### src/rtl/cyclic_lamp.sv
`default_nettype none
// ============================================================================
//  Module   : cyclic_lamp
//  Purpose  : One-hot R/G/Y lamp sequencer with programmable per-phase dwell.
//  Revision : 1.0 - initial release
// ============================================================================
module cyclic_lamp #(
    parameter int RED_CYCLES    = 1,
    parameter int GREEN_CYCLES  = 1,
    parameter int YELLOW_CYCLES = 1
) (
    input  logic       clk,
    input  logic       rst,
    output logic [0:2] light
);

    // Dwell limits are stored as cycles-1; a parameter of 0 behaves like 1.
    localparam logic [15:0] c_red_lim    = (RED_CYCLES    <= 1) ? 16'd0 : 16'(RED_CYCLES    - 1);
    localparam logic [15:0] c_green_lim  = (GREEN_CYCLES  <= 1) ? 16'd0 : 16'(GREEN_CYCLES  - 1);
    localparam logic [15:0] c_yellow_lim = (YELLOW_CYCLES <= 1) ? 16'd0 : 16'(YELLOW_CYCLES - 1);

    localparam logic [1:0] c_st_red    = 2'd0;
    localparam logic [1:0] c_st_green  = 2'd1;
    localparam logic [1:0] c_st_yellow = 2'd2;

    logic [1:0]  r_state;
    logic [15:0] r_cnt;
    logic [0:2]  r_light;

    logic [1:0]  w_state_nxt;
    logic [15:0] w_cnt_nxt;
    logic [15:0] w_lim;
    logic        w_done;
    logic [0:2]  w_light_nxt;

    always_comb begin
        w_lim       = 16'd0;
        w_state_nxt = r_state;
        w_cnt_nxt   = r_cnt + 16'd1;

        case (r_state)
            c_st_red:    w_lim = c_red_lim;
            c_st_green:  w_lim = c_green_lim;
            c_st_yellow: w_lim = c_yellow_lim;
            default:     w_lim = 16'd0;
        endcase

        w_done = (r_cnt == w_lim);

        case (r_state)
            c_st_red: begin
                if (w_done) begin
                    w_state_nxt = c_st_green;
                    w_cnt_nxt   = 16'd0;
                end
            end
            c_st_green: begin
                if (w_done) begin
                    w_state_nxt = c_st_yellow;
                    w_cnt_nxt   = 16'd0;
                end
            end
            c_st_yellow: begin
                if (w_done) begin
                    w_state_nxt = c_st_red;
                    w_cnt_nxt   = 16'd0;
                end
            end
            default: begin
                // Unreachable encoding: recover to a clean Red phase.
                w_state_nxt = c_st_red;
                w_cnt_nxt   = 16'd0;
            end
        endcase

        case (w_state_nxt)
            c_st_green:  w_light_nxt = 3'b010;
            c_st_yellow: w_light_nxt = 3'b001;
            default:     w_light_nxt = 3'b100;
        endcase
    end

    always_ff @(posedge clk) begin
        if (rst) begin
            r_state <= c_st_red;
            r_cnt   <= 16'd0;
            r_light <= 3'b100;
        end else begin
            r_state <= w_state_nxt;
            r_cnt   <= w_cnt_nxt;
            r_light <= w_light_nxt;
        end
    end

    assign light = r_light;

endmodule
`default_nettype wire

### config.mk
export PLATFORM = ihp-sg13g2
export DESIGN_NAME = cyclic_lamp
export DESIGN_NICKNAME = d
export VERILOG_FILES = /design/src/rtl/cyclic_lamp.sv
export SDC_FILE = /design/constraint.sdc
export NUM_CORES = 1
export LEC_CHECK = 0
export ABC_AREA = 1
export BUFFER_PORTS_ARGS = -buffer_cell sg13g2_buf_4
export CORE_MARGIN = 25
export CORE_UTILIZATION = 25
export DETAILED_ROUTE_END_ITERATION = 16
export PLACE_DENSITY_LB_ADDON = 0.25
export SLEW_MARGIN = 20
export SYNTH_ARGS = -nofsm -noshare
export SYNTH_HDL_FRONTEND = slang
export SYNTH_SLANG_ARGS = --single-unit
### constraint.sdc
create_clock -name clk -period 2.02 [get_ports clk]
set_clock_uncertainty 0.1 [all_clocks]
set_input_delay 0 -clock clk [delete_from_list [all_inputs] [get_ports clk]]
set_output_delay 0 -clock clk [all_outputs]
set_load 0.01 [all_outputs]
==> flow_summary.json, run 1 <==
{
  "startpoint_type": "flop",
  "fin_util_pct": 30.92,
  "tightestPinTransition_ps": 292.1,
  "critical_path_arrival_ps": 1570,
  "hold_class": "reg2reg",
  "grt_usage_pct": 1.967,
  "synth_cells": 105,
  "portBuffers": 4,
  "synthTopCellsByArea": "dfrbpq_1 60%, nor2_1 8.4%, nor3_1 7.9%",
  "multiInputGateArea_um2": 586.1,
  "fin_ws_ps": 426.0,
  "die_y_um": 133.1,
  "criticalPathCategory": "reg2reg",
  "max_freq_ghz": 0.6273,
  "dieArea_um2": 17710,
  "cts_tree": "done",
  "relSlewSlack_pct": 88.35,
  "initial_utilization_pct": 26.33,
  "rows": 21,
  "hold_viol_final": 0,
  "rsz0062_at_grt": "false",
  "num_antenna_cells": 0,
  "hold_ws_ps": 186.8,
  "antenna_found_initial": 0,
  "path_max_fanout": 4,
  "p_leak_nw": 287.5,
  "slowest_delay_ps": 210,
  "cts_resized": 0,
  "grt_pass1_vias": 691,
  "grt_pass1_wl_um": 3808,
  "overflow": 0,
  "r2r_slack_ps": 430,
  "clk_latency_ps": 190,
  "peakVddDrop_uv": 1523,
  "core-area_um2": 6554,
  "chipWidth_um": 133.1,
  "path_buf_inv": 0,
  "min_from": "r_cnt[0]",
  "yosysSeqAreaShare_pct": 59.62,
  "num_vias": 674,
  "yosysWarningCount": 1,
  "ys_ff_latch": 21,
  "drt-vias-per-instance": 4.920,
  "setup_violations": 0,
  "clk_pin_slew_ps": 40,
  "fillers": 439,
  "totalWireLength_um": 2180,
  "route.detailed.drc": 0,
  "nets": 138,
  "area.sequential_um2": 1029,
  "drt_first_pass_iters": 3,
  "power.density_nw_per_um2": 393.1,
  "clock-sinks": 21,
  "ioPinCount": 5,
  "synth_area_leader_cell": "dfrbpq_1",
  "numCtsBuffers": 5,
  "min_period_over_period_pct": 78.91,
  "holdPathEnd": "r_cnt[0]",
  "drtAntennaViolNets": 0,
  "layout-drive-gt1-share_pct": 12.41,
  "drv_slew": 0,
  "drv_fanout": 0,
  "outcome": "finished clean",
  "grt_max_degree": 9,
  "min_path_cells": 1,
  "dpl.hpwl_um": 1686,
  "drt_iter0_drc": 23,
  "taps": 0,
  "cp_cell_sequence": "nand2_2 -> nor3_2 -> nand4_1 -> nor3_2 -> nand4_1 -> nor3_2 -> nand2_2 -> nand2_2 -> nor2b_2",
  "gp_congestion": 0.4616,
  "timing.rr.end": "r_cnt[15]",
  "area_growth_pct": 17.46,
  "place_ws_ps": 453.4,
  "synth_top_area_share_pct": 59.62,
  "clock_path_buffers": 2,
  "layout_common_cells": "21 x dfrbpq_1, 21 x tiehi, 20 x nor2_1",
  "cts-root-buf": "buf_4",
  "tns_ps": 0,
  "crit_family": "simple AND/OR/NAND/NOR gates",
  "crit_required_ps": 2000,
  "drv_cap": 0,
  "routedWlPerCell_um": 15.91,
  "h-tree-depth": 2,
  "r2r_cells": 9,
  "min_period_ps": 1594,
  "syn_avg_cell_area_um2": 16.43,
  "crit_slowest_cell": "dfrbpq_1",
  "synth_cell_types": 19,
  "reg2reg_from": "r_cnt[0]",
  "cp-end-kind": "flop",
  "syn_area_um2": 1725
}
metal layers:
metal   track usage (%)  vias to the layer above  wire length (µm)
Metal5                0                        -                 0
Metal4                0                        0                 1
Metal3            3.050                        2               926
Metal2            5.043                      279              1252
Metal1                -                      393                 -
cell type report:
| class | count | area share, % |
|---|---|---|
| inverter | 16 | 4.387 |
| tie | 21 | 7.520 |
| clock inverter | 3 | 0.8057 |
| timing repair buffer | 6 | 4.029 |
| sequential | 21 | 50.76 |
| multi-input combinational | 65 | 28.92 |
| clock buffer | 5 | 3.581 |
through the flow:
stage               instances  power [W]  area (µm²)
CTS                       137  0.0008055        2027
detailed placement        128  0.0006123        1921
floorplan                 125  0.0005987        1871
global route              137  0.0008277        2027
finish                    137  0.0007966        2027
global placement          128  0.0006123        1921
state kept, by name (all words and copies together) (netlist names):
register and cells:
light 3, r_cnt 16, r_state 2
logic make-up after synthesis:
kind of cell,share of synthesized area (%)
AO/OA/AOI/OAI,1.577
flip-flops,59.62
AND/OR/NAND/NOR,32.39
other,0.4206
buffers and inverters,5.994
worst max path at each step:
| stage | depth (start not counted) | startpoint | slack, ps | endpoint |
|---|---|---|---|---|
| after floorplan | 9 | r_cnt[0] | 620 | r_cnt[15] |
| after global placement | 9 | r_cnt[0] | 510 | r_cnt[15] |
| after detailed placement | 9 | r_cnt[0] | 450 | r_cnt[15] |
| after CTS | 9 | r_cnt[0] | 420 | r_cnt[15] |
| after global routing | 9 | r_cnt[0] | 220 | r_cnt[15] |
| final | 9 | r_cnt[0] | 430 | r_cnt[15] |
where the power goes:
group	internal [W]	switching, W
Clock	0.0000956	0.0000949
Combinational	0.0000134	0.0000132
Sequential	0.000576	0.00000346
Total	0.000685	0.000112
timing repair:
| item | in CTS | in global routing |
|---|---|---|
| hold buffers | 1 | 0 |
| setup buffers | 0 | 0 |
| endpoints found under the hold margin | 5 | 0 |
cells in the mapped netlist:
| master | n |
|---|---|
| dfrbpq_1 | 21 |
| inv_1 | 15 |
| nand2_2 | 3 |
| and4_1 | 1 |
| nand2b_1 | 3 |
| nor3_1 | 15 |
| nand3_1 | 4 |
| nor3_2 | 3 |
| nand4_1 | 2 |
| nand2_1 | 6 |
| nor4_1 | 2 |
| buf_1 | 2 |
| tiehi | 1 |
| nor2b_1 | 2 |
| o21ai_1 | 1 |
| a21oi_1 | 2 |
| inv_2 | 1 |
| nor2b_2 | 1 |
| nor2_1 | 20 |
No activity file was read; power rests on OpenSTA's default activity.
==> run 2: changes to the inputs <==
==> constraint.sdc (replaced) <==
create_clock -name clk -period 1.65 [get_ports clk]
set_clock_uncertainty 0.1 [all_clocks]
set_input_delay 0 -clock clk [delete_from_list [all_inputs] [get_ports clk]]
set_output_delay 0 -clock clk [all_outputs]
set_load 0.01 [all_outputs]
==> flow_summary.json, run 2 (synthesis gave the netlist of run 1 again) <==
{
  "antenna_found_initial": 0,
  "dpl.hpwl_um": 1748,
  "switching_share_pct": 14.05,
  "die_y_um": 133.1,
  "h-tree-depth": 2,
  "startpoint_type": "flop",
  "reg2reg_from": "r_cnt[0]",
  "largest_reg_flops": 16,
  "combinationalPowerShare_pct": 3.4,
  "mostFrequentLayoutCell": "tiehi",
  "holdPathEnd": "light[2]",
  "num_vias": 701,
  "drt_first_pass_iters": 4,
  "place_inst": 129,
  "totalWireLength_um": 2318,
  "drv_fanout": 0,
  "p_switching_w": 0.0001371,
  "min_from": "r_state[1]",
  "clk_latency_ps": 190,
  "outcome": "finished clean",
  "hold_class": "reg2reg",
  "intPower_w": 0.0008385,
  "cts_tree": "done",
  "cts-root-buf": "buf_4",
  "overflow": 0,
  "clk_pin_slew_ps": 40,
  "clock_path_buffers": 2,
  "min_period_ps": 1599,
  "regMostFlops": "r_cnt",
  "p_leak_nw": 284.2,
  "max_freq_ghz": 0.6254,
  "gp_congestion": 0.4612,
  "rows": 21,
  "path_max_fanout": 4,
  "clock-sinks": 21,
  "ioPinCount": 5,
  "cp_cell_sequence": "nand2_2 -> nor3_2 -> nand4_1 -> buf_2 -> nor3_2 -> nand4_1 -> nor3_2 -> nand2_2 -> nand2_2 -> nor2b_2",
  "min_path_cells": 1,
  "drv_cap": 0,
  "grt_max_degree": 8,
  "min_period_over_period_pct": 96.91,
  "routedWlPerCell_um": 15.99,
  "rsz0062_at_grt": "true",
  "grt_pass1_wl_um": 3859,
  "fillers": 441,
  "r2r_cells": 10,
  "dieArea_um2": 17710,
  "crit_family": "simple AND/OR/NAND/NOR gates",
  "worst-path-stages": 10,
  "nets": 146,
  "power.density_nw_per_um2": 466.9,
  "crit_required_ps": 1630,
  "layout_common_cells": "21 x tiehi, 20 x nor2_1, 19 x dfrbpq_1",
  "portBuffers": 4,
  "peakVddDrop_uv": 1490,
  "drt_iter0_drc": 29,
  "chipWidth_um": 133.1,
  "final_cells": 145,
  "grt_pass1_vias": 715,
  "relSlewSlack_pct": 91.08,
  "taps": 0,
  "criticalPathCategory": "reg2reg",
  "tightestPinTransition_ps": 223.6,
  "setup_violations": 0,
  "fin_util_pct": 31.89,
  "dpl_cell_area_um2": 1929,
  "drv_slew": 0,
  "grt_usage_pct": 1.990,
  "layout-drive-gt1-share_pct": 13.79,
  "initial_utilization_pct": 26.33,
  "drt-vias-per-instance": 4.834,
  "slowest_delay_ps": 210,
  "crit_slowest_cell": "nand4_1",
  "route.detailed.drc": 0,
  "hold_viol_final": 0,
  "core-area_um2": 6554,
  "path_buf_inv": 1,
  "area_growth_pct": 21.14,
  "hold_ws_ps": 207.8,
  "post-route-cell-area_um2": 2090,
  "clkPwrFrac_pct": 23.9,
  "drtAntennaViolNets": 0,
  "timing.rr.end": "r_cnt[15]",
  "numCtsBuffers": 5,
  "r2r_slack_ps": 50,
  "cp-end-kind": "flop",
  "num_antenna_cells": 0,
  "p_seq_share_pct": 72.7,
  "critical_path_arrival_ps": 1570
}
run 2: changes by cell type in the layout (fill, tap and decap cells not counted), sizes merged:
cell | previous run | this run
buf | 10 | 18
run 2: per-stage QoR:
step	worst slack, ps	total power (W)	setup TNS, ps
3_5_place_dp	67.37	0.0007495	0
3_3_place_gp	133.0	0.0007494	0
6_report	51.02	0.0009759	0
5_1_grt	-45.90	0.001017	-49.61
2_1_floorplan	248.3	0.0007329	0
4_1_cts	52.70	0.0009862	0
run 2: worst max-delay path by stage:
stage / from / end
2_1_floorplan: r_cnt[0] / r_cnt[15]
3_3_place_gp: r_cnt[0] / r_cnt[15]
3_5_place_dp: r_cnt[0] / r_cnt[15]
4_1_cts: r_cnt[0] / r_cnt[15]
5_1_grt: r_cnt[0] / r_cnt[15]
6_report: r_cnt[0] / r_cnt[15]
run 2: worst reg2reg max path, stage delays in order (launching register included):
cell      delay (ps)
dfrbpq_2         200
nand2_2           70
nor3_2           130
nand4_1          120
buf_2            110
nor3_2           140
nand4_1          210
nor3_2           200
nand2_2           90
nand2_2           30
nor2b_2           90
run 2: final cells by class:
class                      instances  area, µm²  share of cell area, %
sequential                        21       1032                  49.39
multi-input combinational         65      586.1                  28.04
tie                               21      152.4                  7.292
timing repair buffer              14      141.5                  6.771
inverter                          16      88.91                  4.253
clock buffer                       5      72.58                  3.472
clock inverter                     3      16.33                 0.7812
run 2: per-layer routing:
metal	wire, µm	global-route usage, %
Metal2	1362	5.069
Metal3	955	3.111
Metal4	0	0
Metal5	0	0
run 2: power groups by stage:
stage               registers, W  logic (W)  clock network, W
finish                  0.000709  0.0000328          0.000234
global route            0.000709  0.0000368          0.000271
CTS                     0.000709  0.0000332          0.000244
detailed placement      0.000718  0.0000316                 0
global placement        0.000718  0.0000317                 0
floorplan               0.000719  0.0000139                 0
run 2: repair_timing:
| action | CTS | global route |
|---|---|---|
| setup endpoints to repair | 0 | 2 |
| setup buffers | 0 | 7 |
| resized for setup | 0 | 2 |
| hold buffers | 1 | 0 |
| endpoints found under the hold margin | 5 | 0 |
==> run 3: changes to the inputs <==
--- a/config.mk
+++ b/config.mk
@@ -5,7 +5,6 @@
 export SDC_FILE = /design/constraint.sdc
 export NUM_CORES = 1
 export LEC_CHECK = 0
-export ABC_AREA = 1
 export BUFFER_PORTS_ARGS = -buffer_cell sg13g2_buf_4
 export CORE_MARGIN = 25
 export CORE_UTILIZATION = 25
==> flow_summary.json, run 3 <==
{
  "outcome": "finished clean",
  "antenna_found_initial": 0,
  "ys_ff_latch": 21,
  "rsz0062_at_grt": "false",
  "taps": 0,
  "place_ws_ps": 377.6,
  "startpoint_type": "flop",
  "initial_utilization_pct": 26.46,
  "routedWlPerCell_um": 17.89,
  "cts-root-buf": "buf_4",
  "yosysWarningCount": 1,
  "cp_cell_sequence": "nand4_1 -> buf_1 -> nor3_1 -> xnor2_1 -> nor2_2",
  "critical_path_arrival_ps": 1250,
  "min_period_over_period_pct": 77.47,
  "layout-drive-gt1-share_pct": 18.52,
  "p_leak_nw": 315.9,
  "relSlewSlack_pct": 87.20,
  "drtAntennaViolNets": 0,
  "synth_xor_area_share_pct": 12.21,
  "peakVddDrop_uv": 2619,
  "total_power_w": 0.0009591,
  "grt_max_degree": 9,
  "crit_required_ps": 1620,
  "tightestPinTransition_ps": 320.9,
  "p_switching_w": 0.0001337,
  "drv_fanout": 0,
  "max_freq_ghz": 0.7823,
  "syn_area_um2": 1901,
  "crit_slowest_cell": "nand4_1",
  "grt-busiest-layer": "Metal2",
  "yosysSeqAreaShare_pct": 54.10,
  "drt_first_pass_iters": 3,
  "intPower_w": 0.0008250,
  "cts_setup_buffers": 0,
  "drt_iter0_drc": 21,
  "path_max_fanout": 7,
  "setup_violations": 0,
  "post-route-cell-area_um2": 2208,
  "synthSimpleGateAreaFrac_pct": 27.48,
  "totalWireLength_um": 2415,
  "crit_family": "simple AND/OR/NAND/NOR gates",
  "gp_congestion": 0.4537,
  "num_antenna_cells": 0,
  "grt_pass1_vias": 682,
  "drv_cap": 0,
  "cp-end-kind": "flop",
  "clk_latency_ps": 190,
  "fin_ws_ps": 371.8,
  "grt_usage_pct": 1.962,
  "drt-vias-per-instance": 4.844,
  "cts_tree": "done",
  "die_y_um": 137.2,
  "num_vias": 654,
  "nets": 136,
  "min_period_ps": 1278,
  "switching_share_pct": 13.94,
  "tns_ps": 0,
  "combinationalPowerShare_pct": 2.7,
  "grt_use_metal2_pct": 4.556,
  "fin_util_pct": 30.73,
  "synth_common_cells": "21 x dfrbpq_1, 12 x xnor2_1, 10 x nor2_2",
  "clk_pin_slew_ps": 40,
  "synth-compound-area-share_pct": 1.431,
  "h-tree-depth": 2,
  "synth_cell_types": 22,
  "portBuffers": 4,
  "syn_avg_cell_area_um2": 19.01,
  "power.density_nw_per_um2": 434.3,
  "clkPwrFrac_pct": 24.4,
  "grt_use_metal4_pct": 0,
  "synth_comb_area_leader": "simple AND/OR/NAND/NOR gates",
  "route.detailed.drc": 0,
  "synth_ff_type": "dfrbpq_1",
  "core-area_um2": 7185,
  "synth_top_area_share_pct": 54.10,
  "drv_slew": 0,
  "synth_area_leader_cell": "dfrbpq_1",
  "clock_path_buffers": 2,
  "largest_reg_flops": 16,
  "dieArea_um2": 18830,
  "overflow": 0,
  "numCtsBuffers": 5,
  "synth_cells": 100,
  "dpl.hpwl_um": 1852,
  "dpl_cell_area_um2": 2103,
  "grt_pass1_wl_um": 4024,
  "clock-sinks": 21,
  "hold_class": "reg2reg",
  "area_growth_pct": 16.13,
  "rows": 22,
  "ioPinCount": 5,
  "synth_most_common_cell": "dfrbpq_1",
  "path_buf_inv": 1,
  "synth_mux_area_share_pct": 0.9542,
  "grt_use_metal3_pct": 3.408,
  "p_seq_share_pct": 72.9,
  "criticalPathCategory": "reg2reg",
  "synthTopCellsByArea": "dfrbpq_1 54%, xnor2_1 9.2%, nor2_2 5.7%",
  "layout_common_cells": "21 x dfrbpq_1, 21 x tiehi, 12 x xnor2_1",
  "regMostFlops": "r_cnt",
  "chipWidth_um": 137.2,
  "hold_viol_final": 0,
  "slowest_delay_ps": 330
}
-- run 3: changes by cell type after synthesis, sizes merged, moves of 3 or more --
cell	delta
nor3	-13
xnor2	+12
inv	-11
nor4	+7
xor2	+4
nand2	-3
-- run 3: what timing repair did --
action                                 CTS  global route
hold buffers                             1             0
endpoints found under the hold margin    6             0
gates resized for setup                  0             0
-- run 3: cell families after synthesis --
kind of cell / count (synthesis)
compound gates: 3
xor+xnor: 16
buf+inv: 8
flops: 21
mux: 1
other cells: 1
simple gates: 50
-- run 3: layout make-up --
type	instances	area, µm²
Fill cell	486	4977
Multi-Input combinational cell	70	800.2
Inverter	5	27.22
Clock buffer	5	72.58
Tie cell	21	152.4
Timing Repair Buffer	10	110.7
Clock inverter	3	16.33
Sequential cell	21	1029
-- run 3: worst paths after layout --
kind / from / depth (start not counted) / end / slack [ps]
worst max register to register: r_cnt[0] / 5 / r_cnt[8] / 370
worst max-delay path: r_cnt[0] / 5 / r_cnt[8] / 370
worst min-delay path: r_state[1] / 1 / light[1] / 220
worst min register to register: r_state[1] / 1 / light[1] / 220
-- run 3: metal layers --
metal	wire, µm	part of all wire, %	vias to the layer above
Metal1	-	-	400
Metal4	6	0.25	0
Metal2	1310	54	252
Metal5	0	0	-
Metal3	1098	45	2
-- run 3: metrics by stage --
| step | instances | hold WS, ps |
|---|---|---|
| after floorplan | 120 | -44.15 |
| after global placement | 126 | 56.05 |
| after detailed placement | 126 | 54.76 |
| after CTS | 135 | 222.9 |
| after global routing | 135 | 239.5 |
| final | 135 | 221.5 |
-- run 3: power by group through the flow --
stage	combinational, W	sequential [W]	clock (W)
after floorplan	0.0000128	0.000708	0
after global placement	0.0000242	0.000708	0
after detailed placement	0.0000243	0.000708	0
after CTS	0.0000260	0.000698	0.000245
after global routing	0.0000292	0.000698	0.000263
final	0.0000260	0.000699	0.000234
